[src/rtl/decode_rdctrl.sv]
// Register-read / rename-read stage flow controller: 2-entry in-order skid buffer with ROB writeback wakeup.
// Latency 1 cycle accept->o_valid when empty; o_ready drops at 2 entries, on snoop_hit freeze, and on bco_valid flush.
module decode_rdctrl #(
  parameter int DATA_W = 32,
  parameter int ROB_W  = 4
) (
  input  logic              clk,
  input  logic              resetn,
  input  logic              snoop_hit,
  input  logic              bco_valid,
  input  logic              i_valid,
  output logic              o_ready,
  input  logic [DATA_W-1:0] i_regfs_data0,
  input  logic [DATA_W-1:0] i_regfs_data1,
  input  logic              i_rat_src0_valid,
  input  logic [ROB_W-1:0]  i_rat_src0_rob,
  input  logic              i_rat_src1_valid,
  input  logic [ROB_W-1:0]  i_rat_src1_rob,
  input  logic              i_wb_valid,
  input  logic [ROB_W-1:0]  i_wb_rob,
  input  logic [DATA_W-1:0] i_wb_data,
  output logic              o_valid,
  input  logic              i_ready,
  output logic [DATA_W-1:0] o_regfs_data0,
  output logic [DATA_W-1:0] o_regfs_data1,
  output logic              o_rat_src0_valid,
  output logic [ROB_W-1:0]  o_rat_src0_rob,
  output logic              o_rat_src1_valid,
  output logic [ROB_W-1:0]  o_rat_src1_rob,
  output logic [1:0]        o_occupancy
);

  typedef enum logic [1:0] {EMPTY, ONE, TWO} state_t;

  typedef struct packed {
    logic [DATA_W-1:0] data0;
    logic [DATA_W-1:0] data1;
    logic              src0_vld;
    logic [ROB_W-1:0]  src0_rob;
    logic              src1_vld;
    logic [ROB_W-1:0]  src1_rob;
  } entry_t;

  state_t     state_q;
  logic [1:0] occ_q;
  entry_t     head_q, tail_q;
  entry_t     in_ent, in_wk, head_wk, tail_wk;
  logic       accept, fire;

  // Unrenamed sources never match; the tag is kept after wakeup.
  function automatic entry_t wake(entry_t e, logic wb_v, logic [ROB_W-1:0] wb_rob,
                                  logic [DATA_W-1:0] wb_data);
    entry_t r;
    r = e;
    if (e.src0_vld && wb_v && (e.src0_rob == wb_rob)) begin
      r.data0    = wb_data;
      r.src0_vld = 1'b0;
    end
    if (e.src1_vld && wb_v && (e.src1_rob == wb_rob)) begin
      r.data1    = wb_data;
      r.src1_vld = 1'b0;
    end
    return r;
  endfunction

  assign in_ent = '{data0: i_regfs_data0, data1: i_regfs_data1,
                    src0_vld: i_rat_src0_valid, src0_rob: i_rat_src0_rob,
                    src1_vld: i_rat_src1_valid, src1_rob: i_rat_src1_rob};

  assign in_wk   = wake(in_ent, i_wb_valid, i_wb_rob, i_wb_data);
  assign head_wk = wake(head_q, i_wb_valid, i_wb_rob, i_wb_data);
  assign tail_wk = wake(tail_q, i_wb_valid, i_wb_rob, i_wb_data);

  assign o_ready = (state_q != TWO)   && !snoop_hit && !bco_valid;
  assign o_valid = (state_q != EMPTY) && !snoop_hit && !bco_valid;
  assign accept  = i_valid && o_ready;
  assign fire    = o_valid && i_ready;

  assign o_regfs_data0    = head_q.data0;
  assign o_regfs_data1    = head_q.data1;
  assign o_rat_src0_valid = head_q.src0_vld;
  assign o_rat_src0_rob   = head_q.src0_rob;
  assign o_rat_src1_valid = head_q.src1_vld;
  assign o_rat_src1_rob   = head_q.src1_rob;
  assign o_occupancy      = occ_q;

  always_ff @(posedge clk or negedge resetn) begin
    if (!resetn) begin
      state_q <= EMPTY;
      occ_q   <= 2'd0;
      head_q  <= '0;
      tail_q  <= '0;
    end else if (bco_valid) begin
      state_q <= EMPTY;
      occ_q   <= 2'd0;
      head_q  <= '0;
      tail_q  <= '0;
    end else begin
      // Held entries always absorb the broadcast; a freeze simply blocks accept/fire.
      head_q <= head_wk;
      tail_q <= tail_wk;
      case (state_q)
        EMPTY: begin
          if (accept) begin
            head_q  <= in_wk;
            state_q <= ONE;
            occ_q   <= 2'd1;
          end
        end
        ONE: begin
          if (accept && !fire) begin
            tail_q  <= in_wk;
            state_q <= TWO;
            occ_q   <= 2'd2;
          end else if (fire && !accept) begin
            state_q <= EMPTY;
            occ_q   <= 2'd0;
          end else if (accept && fire) begin
            head_q <= in_wk;
          end
        end
        TWO: begin
          if (fire) begin
            head_q  <= tail_wk;
            state_q <= ONE;
            occ_q   <= 2'd1;
          end
        end
        default: begin
          state_q <= EMPTY;
          occ_q   <= 2'd0;
        end
      endcase
    end
  end

endmodule

[config.mk]
export PLATFORM = asap7
export DESIGN_NAME = decode_rdctrl
export DESIGN_NICKNAME = d
export VERILOG_FILES = /design/src/rtl/decode_rdctrl.sv
export SDC_FILE = /design/constraint.sdc
export NUM_CORES = 1
export LEC_CHECK = 0
export BUFFER_PORTS_ARGS = -buffer_cell BUFx2_ASAP7_75t_R
export CORE_UTILIZATION = 50
export CORNER = TC
export DETAILED_ROUTE_END_ITERATION = 10
export PLACE_DENSITY = 0.73
export SYNTH_ARGS = -nofsm -noshare
export SYNTH_HDL_FRONTEND = slang
export SYNTH_SLANG_ARGS = --single-unit
export TNS_END_PERCENT = 30
[constraint.sdc]
# times in ps, capacitances in fF
create_clock -name clk -period 328 [get_ports clk]
set_input_delay 65.6 -clock clk [delete_from_list [all_inputs] [get_ports clk]]
set_output_delay 65.6 -clock clk [all_outputs]
set_load 1 [all_outputs]
* After elaboration in Yosys (flattened, before gate mapping) *
Cells that the tools add are included.

storage, ports and cells
  register bits = 150
  input bits = 117
  output and inout bits = 78

operators by class
  equal/unequal tests = 15
  mux-type cells = 28
  reduce and logical (&&, ||, !) cells = 33

operator list
  cell                number
  $mux 74             9
  $pmux 74 s3         1
  $mux 32             6
  $eq 4x4->1          6
  $logic_and 1x1->1   21
  $ne 3x3->1 const B  5
  $mux 2              5
  $mux 1              6
  $pmux 2 s3          1
  $reduce_and 6->1    1
  $reduce_bool 2->1   3
  $logic_not 1->1     4
  $ne 4x4->1 const B  1
  $reduce_bool 4->1   1
  $reduce_and 3->1    1
  $eq 2x1->1 const B  1
  $eq 2x2->1 const B  1
  $logic_not 2->1     1
  $ne 2x2->1 const B  1
  $reduce_and 2->1    1

* Depth between registers and ports, before layout *
Gate-level depths: netlist of the first run.

  word-level depth = 10
  mapped depth = 9
  mapped depth without buffers = 5

* Least setup slack after synthesis of the first run *
OpenSTA, ideal clock, no wires.

  path type = input port to flip-flop
  start point = input port i_wb_rob[2]
  end point = register head_q (netlist bit o_regfs_data0[22])
  arrival = 282.7 ps
  required time = 308.9 ps
  path slack = 26.2 ps
  stages = 8
  path through = BUFx6f XOR2x2 OA211x2 BUFx3 NAND2x2 BUFx2 OA211x2 OA31x2

on the way
  longest elaborated chain between the ends = 8

RTL lines
  item                  RTL line  source
  start, declared       20        input logic [ROB_W-1:0] i_wb_rob,
  $eq 4x4->1            55        if (e.src0_vld && wb_v && (e.src0_rob == wb_rob)) begin
  $logic_and 1x1->1     55
  $mux 32               55
  $mux 74               118       end else if (accept && fire) begin
  $mux 74               115       end else if (fire && !accept) begin
  $mux 74               111       if (accept && !fire) begin
  $pmux 74 s3 *         102       case (state_q)
  $mux 74 *             93        end else if (bco_valid) begin
  end signal, assigned  100       head_q <= head_wk;
  end signal, assigned  105       head_q <= in_wk;
  end signal, assigned  119       head_q <= in_wk;
  end, declared         46        entry_t head_q, tail_q;

Mark *: on every way between the ends. The rest lies on a longest branch, timed or not. The select of a mux whose other input is x is not followed.
A chain may end at the register's enable or synchronous reset.

==> results.yml, run 1 <==
floorplanning:
  dieHeight_um: 19.1
  start_util_pct: 51.1
  coreArea_um2: 285
  die-area_um2: 363
  die_w_um: 19.1
  pin_count: 195
  rows: 62
critical_path:
  slowest_stage: "DFFASRHQNx1"
  crit_path_end_kind: "flip-flop"
  rr_endpoint: "tail_q[57]"
  crit_type: "reg -> reg"
  r2r-start: "o_occupancy[0]"
  r2r_slack_ps: 2
  required_ps: 391
  cp_max_fo: 82
  critPathLaunchType: "flip-flop"
  critPathArrivalTime_ps: 389
  rr_worst_depth: 4
  crit_chain: "NOR2x1, AND4x1, BUFx6f, AO22x1"
  slowest_delay_ps: 84
power_and_ir_drop:
  p_clk_share_pct: 45.4
  p_sw_share_pct: 34.9
  seq_power_share_pct: 31.8
  power.leakage_nw: 141
  power_density_nw_per_um2: 6260
  power_switching_mw: 0.378
  p_int_mw: 0.705
  p_comb_share_pct: 22.8
  peakVddDrop_v: 0.00356
clock_tree:
  cts_tree: "built"
  clk_latency_ps: 86
  htreeDepth: 4
  clockBufferDepth: 2
  cts.sinks: 150
  root_buffer: "BUFx4"
  cts.clk_slew.worst_paths_ps: 17
  cts_made_buffers: 17
  cts_resized: 0
timing:
  hold_violations: 0
  slew_violations: 0
  slew_headroom_pct: 38.9
  layout_setup_ws_ps: 1.90
  fmax_ghz: 3.07
  rsz0062_at_grt: "no"
  finalSetupTns_ps: 0
  worstMarginPinSlew_ps: 195
  setup_viol: 0
  worst_hold_slack_ps: 4.81
  finClkSkew_ps: 5.88
  timing.final.crit_share_pct: 99.4
  period_needed_ps: 326
cells_and_area:
  most-common-layout-cells: "BUFx2 (198), DFFASRHQNx1 (150), TIEHIx1 (150)"
  fin_nets: 1483
  final_cells: 1502
  n_fill_cell: 1576
  n_antenna_cell: 0
  drive_gt1_share_pct: 35.5
  regArea_um2: 56.9
  multi_input_area_um2: 73.4
  flow.area_growth_from_synthesis_pct: 19.0
  final_common_cell: "BUFx2"
drt:
  drt_iter0_markers: 388
  vias_per_cell: 8.48
  dr.pass1.iters: 6
  drc: 0
  wl_per_cell_um: 2.80
  wirelength_mm: 4.21
  via_count: 12700
  antenna_left: 0
global_route:
  grt_remaining_overflow: 0
  grt_pass1_vias: 11300
  track_usage_pct: 13.8
  grt_max_degree: 83
  grt_first_pass_wirelength_mm: 6.25
synthesis:
  synth-async-reset-ratio_pct: 100
  yosysSeqAreaShare_pct: 39.1
  syn_area_um2: 145
  avgSynthCellArea_um2: 0.138
  postSynthCellCount: 1055
  yosys_most_used_dff: "DFFASRHQNx1"
  synth_cell_type_count: 37
  yosysWarningCount: 1
  ys_seq_elements: 150
placed_design:
  portBuffers: 194
  place_hpwl_mm: 2.78
  place_inst: 1466
  dp_slack_ps: 8.49
  gp_congestion: 0.569
min_path:
  min_path_cells: 2
  hold_class: "in -> reg"
  min_to: "tail_q[8]"
  hold_start: "i_rat_src0_rob[3]"
outcome:
  status: "finished, final reports clean"
run:
  maxCapViolations: 0
==> sequential cells by signal (all words and copies together), names as in the netlist <==
name and flops:
o_occupancy 2, o_rat_src0_rob 4, o_rat_src0_valid 1, o_rat_src1_rob 4, o_rat_src1_valid 1, o_regfs_data0 32
o_regfs_data1 32, tail_q 74
==> metrics by stage <==
step	utilization, %	instance area (µm²)	total power [mW]
after floorplan	-	152	0.501
after global placement	58.8	168	0.593
after detailed placement	58.8	168	0.595
after CTS	60.7	173	1.08
after global routing	60.8	173	1.11
final	60.8	173	1.08
==> kinds of logic (layout without fill, tap and decap cells) <==
| kind of cell | count (synthesis) | count (layout) | share of synthesized area, % |
|---|---|---|---|
| AND/OR/NAND/NOR | 167 | 167 | 10.7 |
| other | 1 | 150 | 0.0301 |
| buffers and inverters | 244 | 418 | 10.5 |
| XOR/XNOR | 20 | 20 | 2.29 |
| flip-flops | 150 | 150 | 39.1 |
| AO/OA/AOI/OAI | 473 | 473 | 37.4 |
==> synth_stat cells, types with 9 or more instances <==
cell,n,share of area (%)
AND2x2,11,0.66
AND3x1,52,3.1
AND4x1,37,2.6
AO21x1,147,8.8
AO221x1,64,6.4
AO22x1,46,4.1
BUFx2,91,4.6
BUFx6f,9,0.90
DFFASRHQNx1,150,39
INVx1,134,4.0
OA211x2,60,4.8
OA21x2,91,6.4
OA31x2,18,2.7
OAI21x1,33,2.6
OR3x1,42,2.5
==> per-layer routing <==
layer	wire length, µm	up-vias	track usage (%)	share of wire [%]
M2	1350	6867	32.9	32
M5	161	0	3.77	3.8
M6	0	0	0	0
M4	723	175	4.22	17
M7	0	-	0	0
M1	-	4333	-	-
M3	1980	1369	26.9	47
==> worst max-delay path, delay by kind of cell (launching register included) <==
| kind | cells | cell delay, ps |
|---|---|---|
| AO/OA/AOI/OAI | 1 | 54 |
| buffers and inverters | 1 | 36 |
| flip-flops | 1 | 84 |
| AND/OR/NAND/NOR | 2 | 72 |
==> worst max path at each step <==
stage | startpoint | endpoint | slack (ps) | cells after the start
4_1_cts | o_occupancy[1] | o_valid | 2 | 3
6_report | o_occupancy[0] | tail_q[57] | 2 | 4
3_5_place_dp | i_wb_rob[1] | o_regfs_data1[0] | 8 | 8
2_1_floorplan | i_wb_rob[2] | o_regfs_data0[22] | 26 | 8
3_3_place_gp | i_wb_rob[3] | o_regfs_data0[28] | 11 | 8
5_1_grt | o_occupancy[0] | tail_q[23] | 4 | 4
==> final cells by class <==
class	instances	share of cell area [%]
clock buffer	22	2.37
multi-input combinational	660	42.4
inverter	134	3.39
tap	124	2.09
tie	150	3.79
sequential	150	32.8
timing repair buffer	253	12.6
clock inverter	9	0.589
==> power by group through the flow <==
stage	Sequential [mW]	Clock [mW]	Combinational [mW]
after detailed placement	0.352	0	0.243
after CTS	0.344	0.493	0.244
after global routing	0.344	0.511	0.257
after global placement	0.352	0	0.241
after floorplan	0.351	0	0.150
final	0.344	0.492	0.247
==> repair_timing <==
item,in CTS,in global routing
endpoints found under the setup margin,0,1
endpoints found under the hold margin,16,2
setup buffers,0,2
hold buffers,1,2
No activity file was read; power rests on OpenSTA's default activity.
==> run 2: changes to the inputs <==
Settings changed: PLACE_DENSITY 0.73 to not set, PLACE_DENSITY_LB_ADDON set to 0.1.
==> results.yml, run 2 (synthesized netlist as in run 1, its figures left out) <==
outcome:
  status: "finished, final reports clean"
critical_path:
  startpoint: "o_occupancy[0]"
  crit_type: "reg -> reg"
  critPathArrivalTime_ps: 391
  cp_max_fo: 15
  required_ps: 406
  r2r-start: "o_occupancy[0]"
  rr_endpoint: "tail_q[62]"
  crit_path_end_kind: "flip-flop"
  r2r_slack_ps: 15
  critPathLaunchType: "flip-flop"
  rr_worst_depth: 5
  endpoint: "tail_q[62]"
global_route:
  grt_pass1_vias: 11200
  grt_remaining_overflow: 0
  grt_max_degree: 83
  track_usage_pct: 13.9
  grt_first_pass_wirelength_mm: 6.29
floorplanning:
  die-area_um2: 363
  die_w_um: 19.1
  pin_count: 195
  start_util_pct: 51.1
  dieHeight_um: 19.1
  coreArea_um2: 285
  rows: 62
timing:
  layout_setup_ws_ps: 14.9
  finalSetupTns_ps: 0
  setup_viol: 0
  rsz0062_at_grt: "no"
  timing.final.crit_share_pct: 95.4
  slew_violations: 0
  period_needed_ps: 313
  worstMarginPinSlew_ps: 172
  slew_headroom_pct: 46.1
  hold_violations: 0
  finClkSkew_ps: 6.20
  fmax_ghz: 3.19
drt:
  wirelength_mm: 4.26
  wl_m4_um: 654
  dr.pass1.iters: 5
  routed.top_layer: "M7"
  via_count: 12600
  antenna_left: 0
  drt_iter0_markers: 463
  drc: 0
  wl_m3_mm: 2.05
  vias_per_cell: 8.38
  wl_per_cell_um: 2.83
  wirelength_m2_mm: 1.41
cells_and_area:
  largest-register: "tail_q"
  fin_nets: 1486
  n_fill_cell: 1575
  final_cells: 1506
  final_common_cell: "BUFx2"
  flow.area_growth_from_synthesis_pct: 19.2
  design_area_um2: 173
  drive_gt1_share_pct: 35.7
  largest_reg_flops: 74
  n_antenna_cell: 0
  most-common-layout-cells: "BUFx2 (201), DFFASRHQNx1 (150), TIEHIx1 (150)"
clock_tree:
  cts_resized: 0
  clockBufferDepth: 2
  cts.sinks: 150
  cts_tree: "built"
  clk_latency_ps: 87
  htreeDepth: 4
  cts_made_buffers: 17
  root_buffer: "BUFx4"
  cts.clk_slew.worst_paths_ps: 18
run:
  maxCapViolations: 0
placed_design:
  place_inst: 1466
  place_hpwl_mm: 2.84
  gp_congestion: 0.579
  place_area_um2: 168
  portBuffers: 194
  dp_slack_ps: 9.32
power_and_ir_drop:
  power_density_nw_per_um2: 6240
  peakVddDrop_v: 0.00326
  power.leakage_nw: 142
min_path:
  hold_class: "in -> reg"
run 2: cell types whose count changed in the layout (fill, tap and decap cells not counted), sizes merged:
cell / before / now
BUF: 275 / 276
INV: 142 / 145
run 2: cell type report:
| class | instances | area [µm²] | area share [%] |
|---|---|---|---|
| Clock buffer | 20 | 3.69 | 2.13 |
| Clock inverter | 12 | 1.39 | 0.798 |
| Inverter | 134 | 5.86 | 3.38 |
| Multi-Input combinational cell | 660 | 73.4 | 42.3 |
| Sequential cell | 150 | 56.9 | 32.8 |
| Tap cell | 124 | 3.62 | 2.08 |
| Tie cell | 150 | 6.56 | 3.78 |
| Timing Repair Buffer | 256 | 22.1 | 12.8 |
run 2: repair_timing:
| action | 4_1_cts | 5_1_grt |
|---|---|---|
| setup endpoints to repair | 0 | 1 |
| hold buffers | 3 | 3 |
| setup buffers | 0 | 2 |
| endpoints found under the hold margin | 14 | 3 |
run 2: worst min path at each step:
stage          slack, ps  depth (start not counted)              start             end
6_report               4                          2  i_rat_src0_rob[3]       tail_q[8]
5_1_grt             0.08                          2  i_rat_src1_rob[0]       tail_q[0]
4_1_cts                1                          2  i_rat_src0_rob[0]       tail_q[5]
3_5_place_dp          75                          1             resetn       tail_q[5]
3_3_place_gp          75                          1             resetn       tail_q[5]
2_1_floorplan         44                          0             resetn  o_occupancy[0]
run 2: worst max-delay path, cell delays in order (launching register included):
cell and delay [ps]:
DFFASRHQNx1 83, NOR2x1 30, AND4x1 43, NOR2x1 55, OA211x2 68, AO21x1 23
run 2: through the flow:
step                      power [mW]  util, %  hold WS [ps]
after floorplan                0.501        -          44.4
after global placement         0.594     58.9          74.7
after detailed placement       0.595     58.9          74.7
after CTS                       1.08     60.8          1.30
after global routing            1.11     60.9        0.0758
final                           1.08     60.9          3.56
run 2: routing by layer:
| layer | vias to the layer above | GRT usage (%) |
|---|---|---|
| M7 | - | 0.171 |
| M6 | 2 | 0 |
| M5 | 4 | 3.28 |
| M4 | 165 | 4.00 |
| M3 | 1270 | 27.9 |
| M2 | 6838 | 33.1 |
| M1 | 4340 | - |
run 2: report_power, final:
part           total, mW  internal (mW)  switching [mW]
logic              0.247          0.101           0.146
clock network      0.493          0.250           0.243
registers          0.344          0.336         0.00743
==> run 3: changes to the inputs <==
Settings changed: CAP_MARGIN set to 5, CELL_PAD_IN_SITES_DETAIL_PLACEMENT set to 0, CELL_PAD_IN_SITES_GLOBAL_PLACEMENT set to 1, CORE_UTILIZATION 50 to 46.
==> results.yml, run 3 (synthesized netlist as in run 1, its figures left out) <==
timing:
  finalSetupTns_ps: 0
  worstMarginPinSlew_ps: 220
  setup_viol: 0
  slew_violations: 0
  fmax_ghz: 3.20
  period_needed_ps: 312
  finClkSkew_ps: 6.27
  hold_violations: 0
  rsz0062_at_grt: "no"
  timing.final.crit_share_pct: 95.1
  slew_headroom_pct: 31.4
drt:
  via_count: 12500
  drc: 0
  drt_iter0_markers: 495
  wirelength_mm: 4.34
  dr.pass1.iters: 4
  wl_per_cell_um: 2.86
  antenna_left: 0
  vias_per_cell: 8.25
floorplanning:
  dieHeight_um: 19.8
  die_w_um: 19.8
  pin_count: 195
  start_util_pct: 46.8
  die-area_um2: 391
  coreArea_um2: 311
  rows: 65
outcome:
  status: "finished, final reports clean"
clock_tree:
  clockBufferDepth: 2
  root_buffer: "BUFx4"
  cts_tree: "built"
  clk_latency_ps: 87
  cts.clk_slew.worst_paths_ps: 16
  cts_resized: 0
  htreeDepth: 4
  cts_made_buffers: 17
  cts.sinks: 150
critical_path:
  slowest_delay_ps: 83
  crit_chain: "INVx1, OA21x2, BUFx2"
  required_ps: 262
  slowest_stage: "DFFASRHQNx1"
  crit_type: "reg -> out"
  cp_max_fo: 7
  critPathArrivalTime_ps: 246
  crit_path_end_kind: "output pin"
  cp_top_family: "flip-flops"
  crit_buf_inv: 2
  critPathLaunchType: "flip-flop"
cells_and_area:
  drive_gt1_share_pct: 36.0
  flow.area_growth_from_synthesis_pct: 19.6
  n_antenna_cell: 0
  final_common_cell: "BUFx2"
  fin_nets: 1493
  final_core_util_pct: 56.0
  design_area_um2: 174
  n_fill_cell: 1776
  largest_reg_flops: 74
  largest-register: "tail_q"
  most-common-layout-cells: "BUFx2 (200), DFFASRHQNx1 (150), TIEHIx1 (150)"
min_path:
  hold_class: "in -> reg"
placed_design:
  place_area_um2: 169
  gp_congestion: 0.549
  portBuffers: 194
  place_hpwl_mm: 2.89
global_route:
  grt_pass1_vias: 11300
  grt_remaining_overflow: 0
  grt_max_degree: 98
  grt_first_pass_wirelength_mm: 6.37
  track_usage_pct: 13.3
run:
  maxCapViolations: 0
power_and_ir_drop:
  power_density_nw_per_um2: 6130
  power.leakage_nw: 144
  peakVddDrop_v: 0.00360
[run 3: changes by cell type in the layout (fill, tap and decap cells not counted), sizes merged]
cell and delta:
BUF +6, CKINVDC -1, INV +1
[run 3: cell type report]
class	instances	area, µm²	share of cell area [%]
repair buffers	263	22.9	13.2
well taps	130	3.79	2.18
tie cells	150	6.56	3.77
flip-flops and latches	150	56.9	32.7
clock buffers	19	3.72	2.14
clock inverters	12	0.962	0.553
inverters	134	5.86	3.37
multi-input cells	660	73.4	42.2
[run 3: worst paths after layout]
path	cells after the start	start	to	slack (ps)
setup / recovery	3	o_occupancy[0]	o_ready	16
hold / removal	2	i_rat_src0_rob[3]	tail_q[8]	6
setup reg to reg	5	o_occupancy[0]	tail_q[64]	23
hold reg to reg	2	tail_q[7]	o_rat_src0_rob[2]	81
max in group asynchronous	3	resetn	o_regfs_data1[20]	229
min in group asynchronous	3	resetn	o_rat_src0_rob[0]	12
[run 3: stage by stage]
step / std cells / power (mW) / hold WS, ps / setup slack (ps)
6_report: 1518 / 1.07 / 5.83 / 16.0
5_1_grt: 1518 / 1.10 / 0.861 / 6.20
4_1_cts: 1512 / 1.06 / 0.149 / 0.326
3_5_place_dp: 1478 / 0.597 / 82.4 / 5.83
3_3_place_gp: 1478 / 0.597 / 81.6 / 6.80
2_1_floorplan: 1204 / 0.501 / 44.4 / 26.2
[run 3: where the power goes]
part,switching (mW),internal [mW]
Sequential,0.00712,0.337
Clock,0.226,0.249
Combinational,0.147,0.102
Total,0.380,0.688
[run 3: per-layer routing]
| metal | vias to the layer above | GRT usage, % | routed length, µm |
|---|---|---|---|
| M1 | 4353 | - | - |
| M4 | 161 | 3.71 | 539 |
| M5 | 2 | 3.36 | 142 |
| M7 | - | 0 | 0 |
| M3 | 1054 | 26.6 | 2110 |
| M6 | 0 | 0 | 0 |
| M2 | 6956 | 31.5 | 1550 |
[run 3: timing repair]
item	CTS	global route
hold buffers	3	4
endpoints found under the setup margin	0	1
setup buffers	0	2
endpoints found under the hold margin	3	10
